**src/rtl/ntlm_pkg.sv**
```systemverilog
// Shared types and constants for the NT-hash driver lane.
// MD4 chaining IV, state encoding and byte-order helper.
package ntlm_pkg;

  localparam logic [31:0] MD4_IV_A = 32'h67452301;
  localparam logic [31:0] MD4_IV_B = 32'hEFCDAB89;
  localparam logic [31:0] MD4_IV_C = 32'h98BADCFE;
  localparam logic [31:0] MD4_IV_D = 32'h10325476;

  localparam int MAX_CHARS_LIMIT = 27;

  typedef enum logic [2:0] {
    GUARD,
    COLLECT,
    DRAIN,
    FINALIZE,
    START,
    WAIT,
    RESULT
  } state_e;

  function automatic logic [31:0] bswap32(input logic [31:0] w);
    return {w[7:0], w[15:8], w[23:16], w[31:24]};
  endfunction

endpackage

```
**src/rtl/ntlm_block_builder.sv**
```systemverilog
// Owns the 512-bit MD4 message block: UTF-16LE lanes,
// 0x80 terminator and the little-endian bit length.
module ntlm_block_builder
  import ntlm_pkg::*;
(
  input  logic         clk,
  input  logic         rst_n,
  input  logic         clr_i,
  input  logic         wr_i,
  input  logic [4:0]   idx_i,
  input  logic [7:0]   char_i,
  input  logic         fin_i,
  input  logic [4:0]   n_i,
  output logic [511:0] data_o
);

  logic [511:0] blk_q;
  logic [511:0] blk_d;
  logic [9:0]   wr_msb;
  logic [9:0]   fin_msb;

  // Byte k of the block lives at bits 511-8k downto 504-8k.
  assign wr_msb  = 10'd511 - {1'b0, idx_i, 4'b0};
  assign fin_msb = 10'd511 - {1'b0, n_i, 4'b0};

  // Next block: clear, character lane write, or terminator + length.
  always_comb begin
    blk_d = blk_q;
    if (clr_i) begin
      blk_d = '0;
    end else if (wr_i) begin
      blk_d[wr_msb -: 8]         = char_i;
      blk_d[wr_msb - 10'd8 -: 8] = 8'h00;
    end else if (fin_i) begin
      blk_d[fin_msb -: 8] = 8'h80;
      blk_d[63:56]        = {n_i[3:0], 4'h0};
      blk_d[55:48]        = {7'd0, n_i[4]};
    end
  end

  // Block register.
  always_ff @(posedge clk or negedge rst_n) begin
    if (!rst_n) blk_q <= '0;
    else        blk_q <= blk_d;
  end

  assign data_o = blk_q;

endmodule

```
**src/rtl/ntlm_md4_driver.sv**
```systemverilog
// NT-hash lane driver: collects a password, runs one
// md4block pass and returns the digest plus a match flag.
module ntlm_md4_driver
  import ntlm_pkg::*;
#(
  parameter int MAX_CHARS   = 27,
  parameter int MD4_LATENCY = 54
) (
  input  logic         clk,
  input  logic         rst_n,
  input  logic         in_valid,
  output logic         in_ready,
  input  logic [7:0]   in_byte,
  input  logic         in_last,
  input  logic [127:0] target_hash,
  output logic         out_valid,
  input  logic         out_ready,
  output logic [127:0] out_digest,
  output logic         out_match,
  output logic         out_err,
  output logic         md4_irdy,
  output logic [31:0]  md4_state_a,
  output logic [31:0]  md4_state_b,
  output logic [31:0]  md4_state_c,
  output logic [31:0]  md4_state_d,
  output logic [511:0] md4_data,
  input  logic         md4_ordy,
  input  logic [31:0]  md4_newstate_a,
  input  logic [31:0]  md4_newstate_b,
  input  logic [31:0]  md4_newstate_c,
  input  logic [31:0]  md4_newstate_d
);

  localparam int GW = $clog2(MD4_LATENCY + 1);

  state_e         state_q, state_d;
  logic [GW-1:0]  guard_q, guard_d;
  logic [4:0]     n_q, n_d;
  logic           err_q, err_d;
  logic [127:0]   dig_q, dig_d;
  logic           match_q, match_d;
  logic           oval_q, oval_d;
  logic           clr, wr, fin;
  logic           in_fire;
  logic [5:0]     n_nxt;

  assign in_ready = (state_q == COLLECT) || (state_q == DRAIN);
  assign md4_irdy = (state_q == START);
  assign in_fire  = in_valid && in_ready;
  assign n_nxt    = {1'b0, n_q} + 6'd1;

  // Next-state and datapath control for the lane FSM.
  always_comb begin
    state_d = state_q;
    guard_d = guard_q;
    n_d     = n_q;
    err_d   = err_q;
    dig_d   = dig_q;
    match_d = match_q;
    oval_d  = oval_q;
    clr     = 1'b0;
    wr      = 1'b0;
    fin     = 1'b0;
    unique case (state_q)
      GUARD: begin
        if (guard_q == '0) begin
          state_d = COLLECT;
          clr     = 1'b1;
        end else begin
          guard_d = guard_q - 1'b1;
        end
      end
      COLLECT: begin
        if (in_fire) begin
          wr  = 1'b1;
          n_d = n_nxt[4:0];
          if (in_last) begin
            state_d = FINALIZE;
          end else if (n_nxt == 6'(MAX_CHARS)) begin
            err_d   = 1'b1;
            state_d = DRAIN;
          end
        end
      end
      DRAIN: begin
        if (in_fire && in_last) begin
          dig_d   = '0;
          state_d = RESULT;
        end
      end
      FINALIZE: begin
        fin     = 1'b1;
        state_d = START;
      end
      START: begin
        state_d = WAIT;
      end
      WAIT: begin
        if (md4_ordy) begin
          dig_d = {bswap32(md4_newstate_a),
                   bswap32(md4_newstate_b),
                   bswap32(md4_newstate_c),
                   bswap32(md4_newstate_d)};
          state_d = RESULT;
        end
      end
      RESULT: begin
        if (!oval_q) begin
          oval_d  = 1'b1;
          match_d = !err_q && (dig_q == target_hash);
        end else if (out_ready && !md4_ordy) begin
          oval_d  = 1'b0;
          err_d   = 1'b0;
          n_d     = '0;
          clr     = 1'b1;
          state_d = COLLECT;
        end
      end
      default: begin
        state_d = GUARD;
      end
    endcase
  end

  // Lane state registers.
  always_ff @(posedge clk or negedge rst_n) begin
    if (!rst_n) begin
      state_q <= GUARD;
      guard_q <= GW'(MD4_LATENCY);
      n_q     <= '0;
      err_q   <= 1'b0;
      dig_q   <= '0;
      match_q <= 1'b0;
      oval_q  <= 1'b0;
    end else begin
      state_q <= state_d;
      guard_q <= guard_d;
      n_q     <= n_d;
      err_q   <= err_d;
      dig_q   <= dig_d;
      match_q <= match_d;
      oval_q  <= oval_d;
    end
  end

  ntlm_block_builder u_blk (
    .clk    (clk),
    .rst_n  (rst_n),
    .clr_i  (clr),
    .wr_i   (wr),
    .idx_i  (n_q),
    .char_i (in_byte),
    .fin_i  (fin),
    .n_i    (n_q),
    .data_o (md4_data)
  );

  assign out_valid   = oval_q;
  assign out_digest  = dig_q;
  assign out_match   = match_q;
  assign out_err     = err_q;
  assign md4_state_a = MD4_IV_A;
  assign md4_state_b = MD4_IV_B;
  assign md4_state_c = MD4_IV_C;
  assign md4_state_d = MD4_IV_D;

endmodule

```
**config.mk**
```make
export PLATFORM = ihp-sg13g2
export DESIGN_NAME = ntlm_md4_driver
export DESIGN_NICKNAME = d
export VERILOG_FILES = /design/src/rtl/ntlm_pkg.sv /design/src/rtl/ntlm_block_builder.sv /design/src/rtl/ntlm_md4_driver.sv
export SDC_FILE = /design/constraint.sdc
export NUM_CORES = 1
export LEC_CHECK = 0
export BUFFER_PORTS_ARGS = -buffer_cell sg13g2_buf_1
export CORE_AREA = 22 22 361 364
export CTS_BUF_LIST = sg13g2_buf_4 sg13g2_buf_8
export DETAILED_ROUTE_END_ITERATION = 6
export DIE_AREA = 0 0 383 386
export PLACE_DENSITY_LB_ADDON = 0.1
export SLEW_MARGIN = 20
export SYNTH_ARGS = -nofsm -noshare
export SYNTH_HDL_FRONTEND = slang
export SYNTH_SLANG_ARGS = --single-unit
```
**constraint.sdc**
```tcl
create_clock -name clk -period 1.5 [get_ports clk]
set_input_delay 0.15 -clock clk [delete_from_list [all_inputs] [get_ports clk]]
set_output_delay 0.15 -clock clk [all_outputs]
set_load 0.005 [all_outputs]
```
==> results.py, run 1 <==
metrics = {
    "run_status": {
        "status": "completed",
    },
    "cells_and_area": {
        "multi_input_area_mm2": 0.01178,
        "final_layout_size_suffix_gt1_share_pct": 8.394,
        "syn2layout_area_growth_pct": 32.75,
        "fillCellCount": 7130,
        "nNetsFinal": 3539,
        "ff_latch_area_mm2": 0.01970,
        "finalNonFillerCells": 3277,
    },
    "clock_network": {
        "cts_root_buf": "buf_8",
        "numCtsBuffers": 60,
        "clkSinkCount": 402,
        "clkTransAtPathRegs_ns": 0.04,
        "clk_latency_ns": 0.34,
        "cts_tree": "done",
        "cts_buffer_depth": 3,
        "htree_num_levels": 3,
    },
    "timing": {
        "slew_viol_final": 0,
        "rsz0062_at_grt": "true",
        "period_minus_slack_ns": 1.460,
        "setup_ws_ns": 0.04018,
        "setup-violations-final": 0,
        "fin_skew_ns": 0.01023,
        "hold_viol": 0,
        "drv_fanout": 0,
        "fmaxAchievable_mhz": 685.0,
        "min_period_over_period_pct": 97.32,
        "worst_pin_slew_ns": 0.3743,
        "relSlewSlack_pct": 85.07,
    },
    "synth": {
        "ys.flop_type": "dfrbpq_1",
        "synth_area_per_cell_um2": 16.89,
        "synth_area_mm2": 0.03643,
        "syn_inst": 2157,
        "seq_area_frac_synth_pct": 54.07,
        "ys_ff_latch": 402,
        "ys_warn_count": 1,
        "synth_cell_type_count": 35,
    },
    "critical_path": {
        "critPathLaunchType": "flip-flop",
        "path_class": "flip-flop to flip-flop",
        "required_ns": 1.70,
        "worstPathArrival_ns": 1.66,
        "path_max_fanout": 2,
        "r2r_slack_ns": 0.04,
        "endpoint_kind": "flip-flop",
    },
    "floorplan": {
        "rows": 90,
        "boundaryPins": 1043,
        "initial_core_util_pct": 31.60,
        "core_mm2": 0.1153,
        "die_x_um": 383,
        "fp.dieH_um": 386,
        "tap_cells": 0,
        "dieArea_mm2": 0.1478,
    },
    "grt": {
        "grt_pass1_wl_um": 186300,
        "overflow": 0,
        "antenna_found_initial": 8,
        "grt_max_degree": 9,
        "grt_util_all_layers_pct": 11.70,
        "grt_pass1_vias": 19470,
    },
    "power": {
        "powerDensity_mw_per_mm2": 719.8,
        "leakagePower_nw": 4456,
        "peakVddDrop_uv": 11500,
    },
    "routing": {
        "post_drt_wl_per_cell_um": 42.01,
        "drtPass1Iterations": 5,
        "drc": 0,
        "totalWireLength_um": 137700,
        "dr_total_vias": 18150,
        "drt_iter0_markers": 1006,
        "postRouteAntennaNets": 0,
        "vias_per_cell": 5.538,
    },
    "placement": {
        "dp.cells": 3057,
        "place_ws_ns": -0.07487,
        "portBuffers": 659,
        "gp_congestion": 0.7332,
        "dpl.hpwl_um": 117900,
    },
    "run": {
        "cap_viol_max_count": 0,
    },
    "hold_path": {
        "hold_path_class": "input port to flip-flop",
    },
}
## Yosys cell counts (3+ instances only)
library cell / instances / share of area (%)
a21o_1: 3 / 0.10
a21oi_1: 15 / 0.37
a22oi_1: 154 / 4.6
and2_1: 180 / 4.5
buf_1: 461 / 9.2
buf_2: 44 / 1.1
buf_4: 12 / 0.48
buf_8: 4 / 0.26
dfrbpq_1: 402 / 54
inv_1: 189 / 2.8
mux2_1: 172 / 8.6
nand2_1: 89 / 1.8
nand2b_1: 21 / 0.52
nand3_1: 63 / 1.6
nand3b_1: 4 / 0.14
nand4_1: 32 / 0.96
nor2_1: 17 / 0.34
nor2b_1: 78 / 1.9
nor3_1: 7 / 0.17
nor3_2: 4 / 0.18
nor4_1: 27 / 0.81
o21ai_1: 101 / 2.5
xnor2_1: 56 / 2.2
xor2_1: 11 / 0.44
## logic make-up after synthesis
group,synth area share (%)
buffers and inverters,13.84
and+or+nand+nor,13.19
DFF,54.07
AOI/OAI and AO/OA,7.621
muxes,8.568
xor gates and xnor gates,2.670
other,0.03985
## flip-flops by register name (all words and copies together), names as in the netlist
register	cells
guard_q	6
n_q	5
out_digest	128
out_err	1
out_match	1
out_valid	1
state_q	3
u_blk.data_o	257
## power breakdown
group	switching, mW	internal (mW)	total (mW)
Combinational	5.00	4.02	9.02
Sequential	1.77	18.0	19.7
Clock	2.82	3.24	6.07
Total	9.59	25.2	34.8
## placed cells by master (no fill, tap or decap), types with 2 or more instances in the layout
cell	n
a22oi_1	154
nand3_1	63
dfrbpq_1	397
tiehi	64
buf_1	885
o21ai_1	101
tielo	319
dlygate4sd3_1	125
nor2_2	2
xnor2_1	56
nand2_2	3
buf_4	43
xor2_1	11
nor3_1	6
a21o_1	3
inv_1	192
buf_2	65
buf_8	133
and2_1	179
nor2b_1	75
nand2b_1	20
buf_16	5
nor2_1	16
nor2b_2	4
dfrbpq_2	5
nor4_2	7
a21oi_1	15
nand3b_1	4
mux2_1	172
nand4_1	32
nor4_1	21
nand2_1	86
nor3_2	5
## repair_timing
item | 4_1_cts | 5_1_grt
setup buffers | 3 | 22
hold buffers | 125 | 0
pin swaps | 2 | 22
hold endpoints to repair | 125 | 0
setup endpoints to repair | 101 | 305
resized for setup | 8 | 47
## per-stage QoR
| stage | instance area, µm² | hold WS [ns] | power (mW) | util (%) | TNS [ns] |
|---|---|---|---|---|---|
| global route | 48360 | 0.004518 | 36.25 | 41.95 | -2.191 |
| CTS | 47930 | 0.00005559 | 34.56 | 41.58 | 0 |
| global placement | 44230 | 0.2770 | 28.31 | 38.37 | -3.296 |
| floorplan | 39190 | 0.2470 | 23.09 | - | 0 |
| finish | 48360 | 0.05704 | 34.81 | 41.95 | 0 |
| detailed placement | 44240 | 0.2773 | 28.30 | 38.37 | -2.148 |
## final timing paths
path                                     from              end  depth (start not counted)
max in group asynchronous               rst_n   out_digest[54]                          5
min                        md4_newstate_a[15]  out_digest[119]                          3
min reg2reg                        guard_q[2]       guard_q[2]                          1
max                            out_digest[41]        out_match                          6
max reg2reg                    out_digest[41]        out_match                          6
min in group asynchronous               rst_n  out_digest[113]                          2
## cell type report
class / count / area share [%]
inverter: 189 / 2.127
clock buffer: 66 / 3.219
tie: 383 / 5.748
clock inverter: 3 / 0.03377
sequential: 402 / 40.74
multi-input combinational: 1043 / 24.37
antenna: 1 / 0.01126
timing repair buffer: 1190 / 23.75
## metal layers
metal / part of all wire, % / global-route usage (%) / up-vias / wire (µm)
Metal2: 49 / 26.76 / 8784 / 66980
Metal5: 0.37 / 0.1646 / - / 507
Metal4: 3.5 / 0.5615 / 24 / 4789
Metal3: 47 / 20.01 / 430 / 65390
Metal1: - / - / 8911 / -
## critical path, stage by stage (launching register included)
cell	delay (ns)
dfrbpq_1	0.26
xnor2_1	0.12
nand4_1	0.20
nor4_2	0.32
buf_1	0.15
nand4_1	0.15
o21ai_1	0.12
Note: power is estimated with default switching activity, not from simulation.
==> run 2: changes to the inputs <==
--- a/config.mk
+++ b/config.mk
@@ -10,7 +10,7 @@
 export CTS_BUF_LIST = sg13g2_buf_4 sg13g2_buf_8
 export DETAILED_ROUTE_END_ITERATION = 6
 export DIE_AREA = 0 0 383 386
-export PLACE_DENSITY_LB_ADDON = 0.1
+export PLACE_DENSITY = 0.61
 export SLEW_MARGIN = 20
 export SYNTH_ARGS = -nofsm -noshare
 export SYNTH_HDL_FRONTEND = slang
==> run 2 against run 1 <==
Effect of this change:
- first-iteration DRC count rose by 6.2%
- worst setup slack got worse by 0.077 ns
- die area did not move
- wire length fell by 5.8%
- clock power fell by 0.7%
- critical path type unchanged
- highest routed layer unchanged
- clock skew rose by 0.012 ns
- the run now ends with setup timing unresolved
- critical endpoint unchanged
- non-clock buffer count fell by 10
- power fell by 0.52%
- largest cell class unchanged
- design area rose by 1.8%
==> results.py, run 2 (synthesized netlist as in run 1, its figures left out) <==
metrics = {
    "run_status": {
        "status": "finished, violations left",
        "violations": "setup timing",
    },
    "hold_path": {
        "hold_path_class": "input port to flip-flop",
        "whs_path_depth": 3,
    },
    "critical_path": {
        "cp.depth": 7,
        "crit_path_top_delay_cell": "nand4_1",
        "path_max_fanout": 4,
        "worstPathArrival_ns": 1.74,
        "ff2ff_path_depth": 7,
        "path_delay_family": "simple AND/OR/NAND/NOR gates",
        "endpoint_kind": "flip-flop",
        "path_class": "flip-flop to flip-flop",
        "crit_chain": "buf_2 > nand2b_2 > nor4_2 > nand4_1 > nor4_2 > nand4_1 > o21ai_1",
        "required_ns": 1.70,
        "worst-path-buf-inv": 1,
        "slowest_delay_ns": 0.33,
        "critPathLaunchType": "flip-flop",
    },
    "clock_network": {
        "cts_root_buf": "buf_8",
        "htree_num_levels": 3,
        "clkSinkCount": 402,
        "numCtsBuffers": 61,
        "cts_tree": "done",
        "clk_latency_ns": 0.34,
        "cts_buffer_depth": 3,
        "clkTransAtPathRegs_ns": 0.04,
    },
    "grt": {
        "grt_util_all_layers_pct": 10.97,
        "grt_max_degree": 9,
        "grt_pass1_wl_um": 175200,
        "grt_pass1_vias": 19030,
        "antenna_found_initial": 4,
        "overflow": 0,
    },
    "timing": {
        "setup-violations-final": 9,
        "worst_pin_slew_ns": 0.4072,
        "drv_fanout": 0,
        "hold_viol": 0,
        "rsz0062_at_grt": "true",
        "slew_viol_final": 0,
        "period_minus_slack_ns": 1.537,
        "fin_skew_ns": 0.02257,
        "setup_ws_ns": -0.03673,
        "fmaxAchievable_mhz": 650.7,
        "min_period_over_period_pct": 102.4,
        "relSlewSlack_pct": 83.76,
    },
    "cells_and_area": {
        "most-common-layout-cells": "buf_1, dfrbpq_1, tielo",
        "layout_commonest_cell": "buf_1",
        "syn2layout_area_growth_pct": 35.08,
        "final_layout_size_suffix_gt1_share_pct": 11.07,
        "nNetsFinal": 3530,
        "largest_register_ff_count": 257,
    },
    "placement": {
        "dpl.hpwl_um": 108100,
        "gp_congestion": 0.7011,
        "place_ws_ns": -0.2720,
        "portBuffers": 659,
    },
    "routing": {
        "drtPass1Iterations": 4,
        "drt_iter0_markers": 1068,
        "dr_total_vias": 18070,
        "post_drt_wl_per_cell_um": 39.61,
        "vias_per_cell": 5.519,
        "postRouteAntennaNets": 0,
        "drc": 0,
        "totalWireLength_um": 129600,
    },
    "floorplan": {
        "core_mm2": 0.1153,
        "dieArea_mm2": 0.1478,
        "die_x_um": 383,
        "tap_cells": 0,
        "fp.dieH_um": 386,
        "rows": 90,
        "boundaryPins": 1043,
        "initial_core_util_pct": 31.60,
    },
    "power": {
        "leakagePower_nw": 4464,
        "powerDensity_mw_per_mm2": 703.7,
        "peakVddDrop_uv": 13270,
        "p_total_mw": 34.63,
    },
    "run": {
        "cap_viol_max_count": 0,
    },
}
-- run 2: changes by cell type in the layout (fill, tap and decap cells not counted), sizes merged --
cell / previous run / this run
buf: 1131 / 1118
inv: 192 / 196
antennanp: 1 / 4
dlygate4sd3: 125 / 127
-- run 2: tightest hold or removal path: cells and delay by family --
kind	cells	cell delay [ns]
AO/OA/AOI/OAI	1	0.09
buffers and inverters	2	0.09
-- run 2: what timing repair did --
action | in CTS | in global routing
resized for setup | 12 | 130
gates cloned | 0 | 0
hold endpoints to repair | 126 | 1
hold buffers | 126 | 1
pin swaps | 6 | 46
endpoints found under the setup margin | 74 | 349
setup buffers | 3 | 24
-- run 2: path summary, 6_finish.rpt --
check / slack (ns) / endpoint / startpoint
setup / recovery: -0.04 / out_match / state_q[0]
hold / removal: 0.07 / out_digest[3] / md4_newstate_d[27]
min in group asynchronous: 0.38 / u_blk.data_o[249] / rst_n
setup reg to reg: -0.04 / out_match / state_q[0]
max in group asynchronous: 0.76 / u_blk.data_o[362] / rst_n
hold reg to reg: 0.29 / u_blk.data_o[104] / u_blk.data_o[104]
-- run 2: layout make-up --
cell class | instances | area, µm²
diodes | 4 | 21.77
clock buffers | 65 | 1533
clock inverters | 7 | 48.99
fillers | 6854 | 66080
inverters | 189 | 1029
multi-input cells | 1043 | 11870
flip-flops and latches | 402 | 19700
tie cells | 383 | 2780
repair buffers | 1180 | 12230
-- run 2: through the flow --
| stage | cells | util (%) | hold slack, ns | instance area [µm²] | setup TNS, ns |
|---|---|---|---|---|---|
| after floorplan | 2538 | - | 0.2470 | 39190 | 0 |
| final | 3273 | 42.68 | 0.07027 | 49210 | -0.09727 |
| after CTS | 3244 | 41.84 | 0.005946 | 48240 | -0.03304 |
| after detailed placement | 3043 | 38.59 | 0.2804 | 44490 | -1.737 |
| after global placement | 3041 | 38.58 | 0.2713 | 44470 | -1.467 |
| after global routing | 3273 | 42.68 | 0.02211 | 49210 | -12.96 |
-- run 2: power breakdown --
| group | switching (mW) | internal (mW) |
|---|---|---|
| clock network | 2.82 | 3.21 |
| logic | 4.88 | 4.09 |
| registers | 1.67 | 18.0 |
| total | 9.37 | 25.3 |
-- run 2: metal layers --
metal | global-route usage (%) | vias up | routed length [µm]
Metal1 | - | 8891 | -
Metal2 | 24.09 | 8629 | 60160
Metal3 | 19.20 | 533 | 63190
Metal4 | 0.9511 | 12 | 6003
Metal5 | 0.1418 | - | 276
==> run 3: changes to the inputs <==
--- a/config.mk
+++ b/config.mk
@@ -7,7 +7,7 @@
 export LEC_CHECK = 0
 export BUFFER_PORTS_ARGS = -buffer_cell sg13g2_buf_1
 export CORE_AREA = 22 22 361 364
-export CTS_BUF_LIST = sg13g2_buf_4 sg13g2_buf_8
+export CTS_BUF_LIST = sg13g2_buf_4 sg13g2_buf_8 sg13g2_buf_16
 export DETAILED_ROUTE_END_ITERATION = 6
 export DIE_AREA = 0 0 383 386
 export PLACE_DENSITY = 0.61
==> run 3 against run 2 <==
Effect of this change:
- the run still ends with setup timing unresolved
- clock-buffer cell count increased by 1
- critical path type unchanged
- sequential share of layout area decreased by 0.084 points
- non-clock buffer count decreased by 49
- via count decreased by 1.5%
- power increased by 9.7%
- global-route usage decreased by 0.077 points
==> results.py, run 3 (synthesized netlist as in run 1, its figures left out) <==
metrics = {
    "grt": {
        "grt_util_all_layers_pct": 10.89,
        "overflow": 0,
        "grt_max_degree": 9,
        "antenna_found_initial": 2,
        "grt_pass1_wl_um": 174000,
        "grt_pass1_vias": 18820,
    },
    "power": {
        "peakVddDrop_uv": 14930,
        "p_int_mw": 28.23,
        "power_frac_clock_pct": 25.7,
        "combPwrFrac_pct": 22.7,
        "leakagePower_nw": 4475,
        "powerDensity_mw_per_mm2": 770.8,
        "p_seq_share_pct": 51.7,
        "power.switching_mw": 9.771,
        "switching_share_pct": 25.71,
        "p_total_mw": 38.00,
    },
    "timing": {
        "rsz0062_at_grt": "true",
        "drv_fanout": 0,
        "fin_skew_ns": 0.01558,
        "worst_pin_slew_ns": 0.4261,
        "setup-violations-final": 1,
        "fmaxAchievable_mhz": 643.5,
        "min_period_over_period_pct": 103.6,
        "relSlewSlack_pct": 83.01,
        "slew_viol_final": 0,
        "setup_ws_ns": -0.05408,
        "hold_viol": 0,
        "period_minus_slack_ns": 1.554,
    },
    "cells_and_area": {
        "syn2layout_area_growth_pct": 35.34,
        "fin_area_mm2": 0.04930,
        "most-common-layout-cells": "buf_1, dfrbpq_1, tielo",
        "final_layout_size_suffix_gt1_share_pct": 9.393,
        "utilization_pct": 42.77,
        "fillCellCount": 6821,
        "layout_commonest_cell": "buf_1",
        "largest_register_ff_count": 257,
        "nNetsFinal": 3480,
    },
    "floorplan": {
        "tap_cells": 0,
        "die_x_um": 383,
        "dieArea_mm2": 0.1478,
        "core_mm2": 0.1153,
        "rows": 90,
        "initial_core_util_pct": 31.60,
        "boundaryPins": 1043,
        "fp.dieH_um": 386,
    },
    "run_status": {
        "status": "finished, violations left",
        "violations": "setup timing",
    },
    "placement": {
        "portBuffers": 659,
        "dpl.hpwl_um": 108100,
        "dpl_cell_area_mm2": 0.04449,
        "gp_congestion": 0.7011,
    },
    "hold_path": {
        "hold_path_class": "input port to flip-flop",
    },
    "clock_network": {
        "clk_latency_ns": 0.30,
        "cts_tree": "done",
        "clkTransAtPathRegs_ns": 0.03,
        "cts_root_buf": "buf_16",
        "cts_buffer_depth": 3,
        "numCtsBuffers": 60,
        "htree_num_levels": 3,
        "clkSinkCount": 402,
    },
    "routing": {
        "drc": 0,
        "vias_per_cell": 5.531,
        "drt_iter0_markers": 1188,
        "drtPass1Iterations": 7,
        "dr_total_vias": 17790,
        "postRouteAntennaNets": 0,
        "totalWireLength_um": 128200,
        "post_drt_wl_per_cell_um": 39.85,
    },
    "critical_path": {
        "path_max_fanout": 4,
        "crit_chain": "buf_2 > nand2b_2 > nor4_2 > nand4_1 > nor4_2 > nand4_1 > o21ai_1",
        "slowest_delay_ns": 0.35,
        "path_class": "flip-flop to flip-flop",
        "required_ns": 1.66,
        "crit_path_top_delay_cell": "nand4_1",
        "endpoint_kind": "flip-flop",
        "worstPathArrival_ns": 1.71,
        "critPathLaunchType": "flip-flop",
    },
    "run": {
        "cap_viol_max_count": 0,
    },
}
==> run 3: cell type report <==
type,count,area (µm²),area share [%]
Inverter,189,1029,2.087
Clock inverter,1,5.443,0.01104
Tie cell,383,2780,5.638
Clock buffer,66,2994,6.072
Sequential cell,402,19700,39.95
Timing Repair Buffer,1131,11010,22.33
Multi-Input combinational cell,1043,11780,23.89
Antenna cell,2,10.89,0.02208
==> run 3: per-stage QoR <==
step	setup WS (ns)	hold WS, ns	TNS, ns	std cells
floorplan	0.01373	0.2470	0	2538
detailed placement	-0.2720	0.2804	-1.737	3043
CTS	-0.02888	0.0009868	-0.02888	3212
global route	-0.09935	0.009510	-0.1547	3217
finish	-0.05408	0.04069	-0.05408	3217
global placement	-0.2434	0.2713	-1.467	3041
==> run 3: what timing repair did <==
action | CTS | global route
endpoints found under the setup margin | 20 | 275
pin swaps | 7 | 15
gates cloned | 0 | 0
setup buffers | 4 | 4
endpoints found under the hold margin | 98 | 0
gates resized for setup | 6 | 23
hold buffers | 98 | 0
==> run 3: worst paths after layout <==
check,slack (ns),endpoint,from,cells after the start
max in group asynchronous,0.71,out_digest[86],rst_n,4
setup / recovery,-0.05,out_match,state_q[0],7
hold reg to reg,0.29,u_blk.data_o[26],u_blk.data_o[26],2
setup reg to reg,-0.05,out_match,state_q[0],7
min in group asynchronous,0.42,u_blk.data_o[249],rst_n,2
hold / removal,0.04,out_digest[30],md4_newstate_d[6],3
==> run 3: critical path: cells and delay by family (launching register included) <==
| kind | cells | cell delay, ns |
|---|---|---|
| AOI/OAI and AO/OA | 1 | 0.12 |
| DFF | 1 | 0.18 |
| and+or+nand+nor | 5 | 1.03 |
| buffers and inverters | 1 | 0.09 |
==> run 3: power groups by stage <==
| stage | clock network (mW) | registers (mW) | logic, mW |
|---|---|---|---|
| finish | 9.75 | 19.6 | 8.61 |
| global route | 10.2 | 19.8 | 9.37 |
| CTS | 9.79 | 19.6 | 8.34 |
| detailed placement | 0 | 19.6 | 8.14 |
| global placement | 0 | 19.7 | 8.07 |
| floorplan | 0 | 19.1 | 3.95 |
==> run 3: layer usage <==
layer	wire length (µm)	GRT usage, %	vias up
Metal3	62960	19.25	531
Metal2	59550	24.12	8458
Metal5	201	0.03430	-
Metal1	-	-	8786
Metal4	5489	0.6617	19
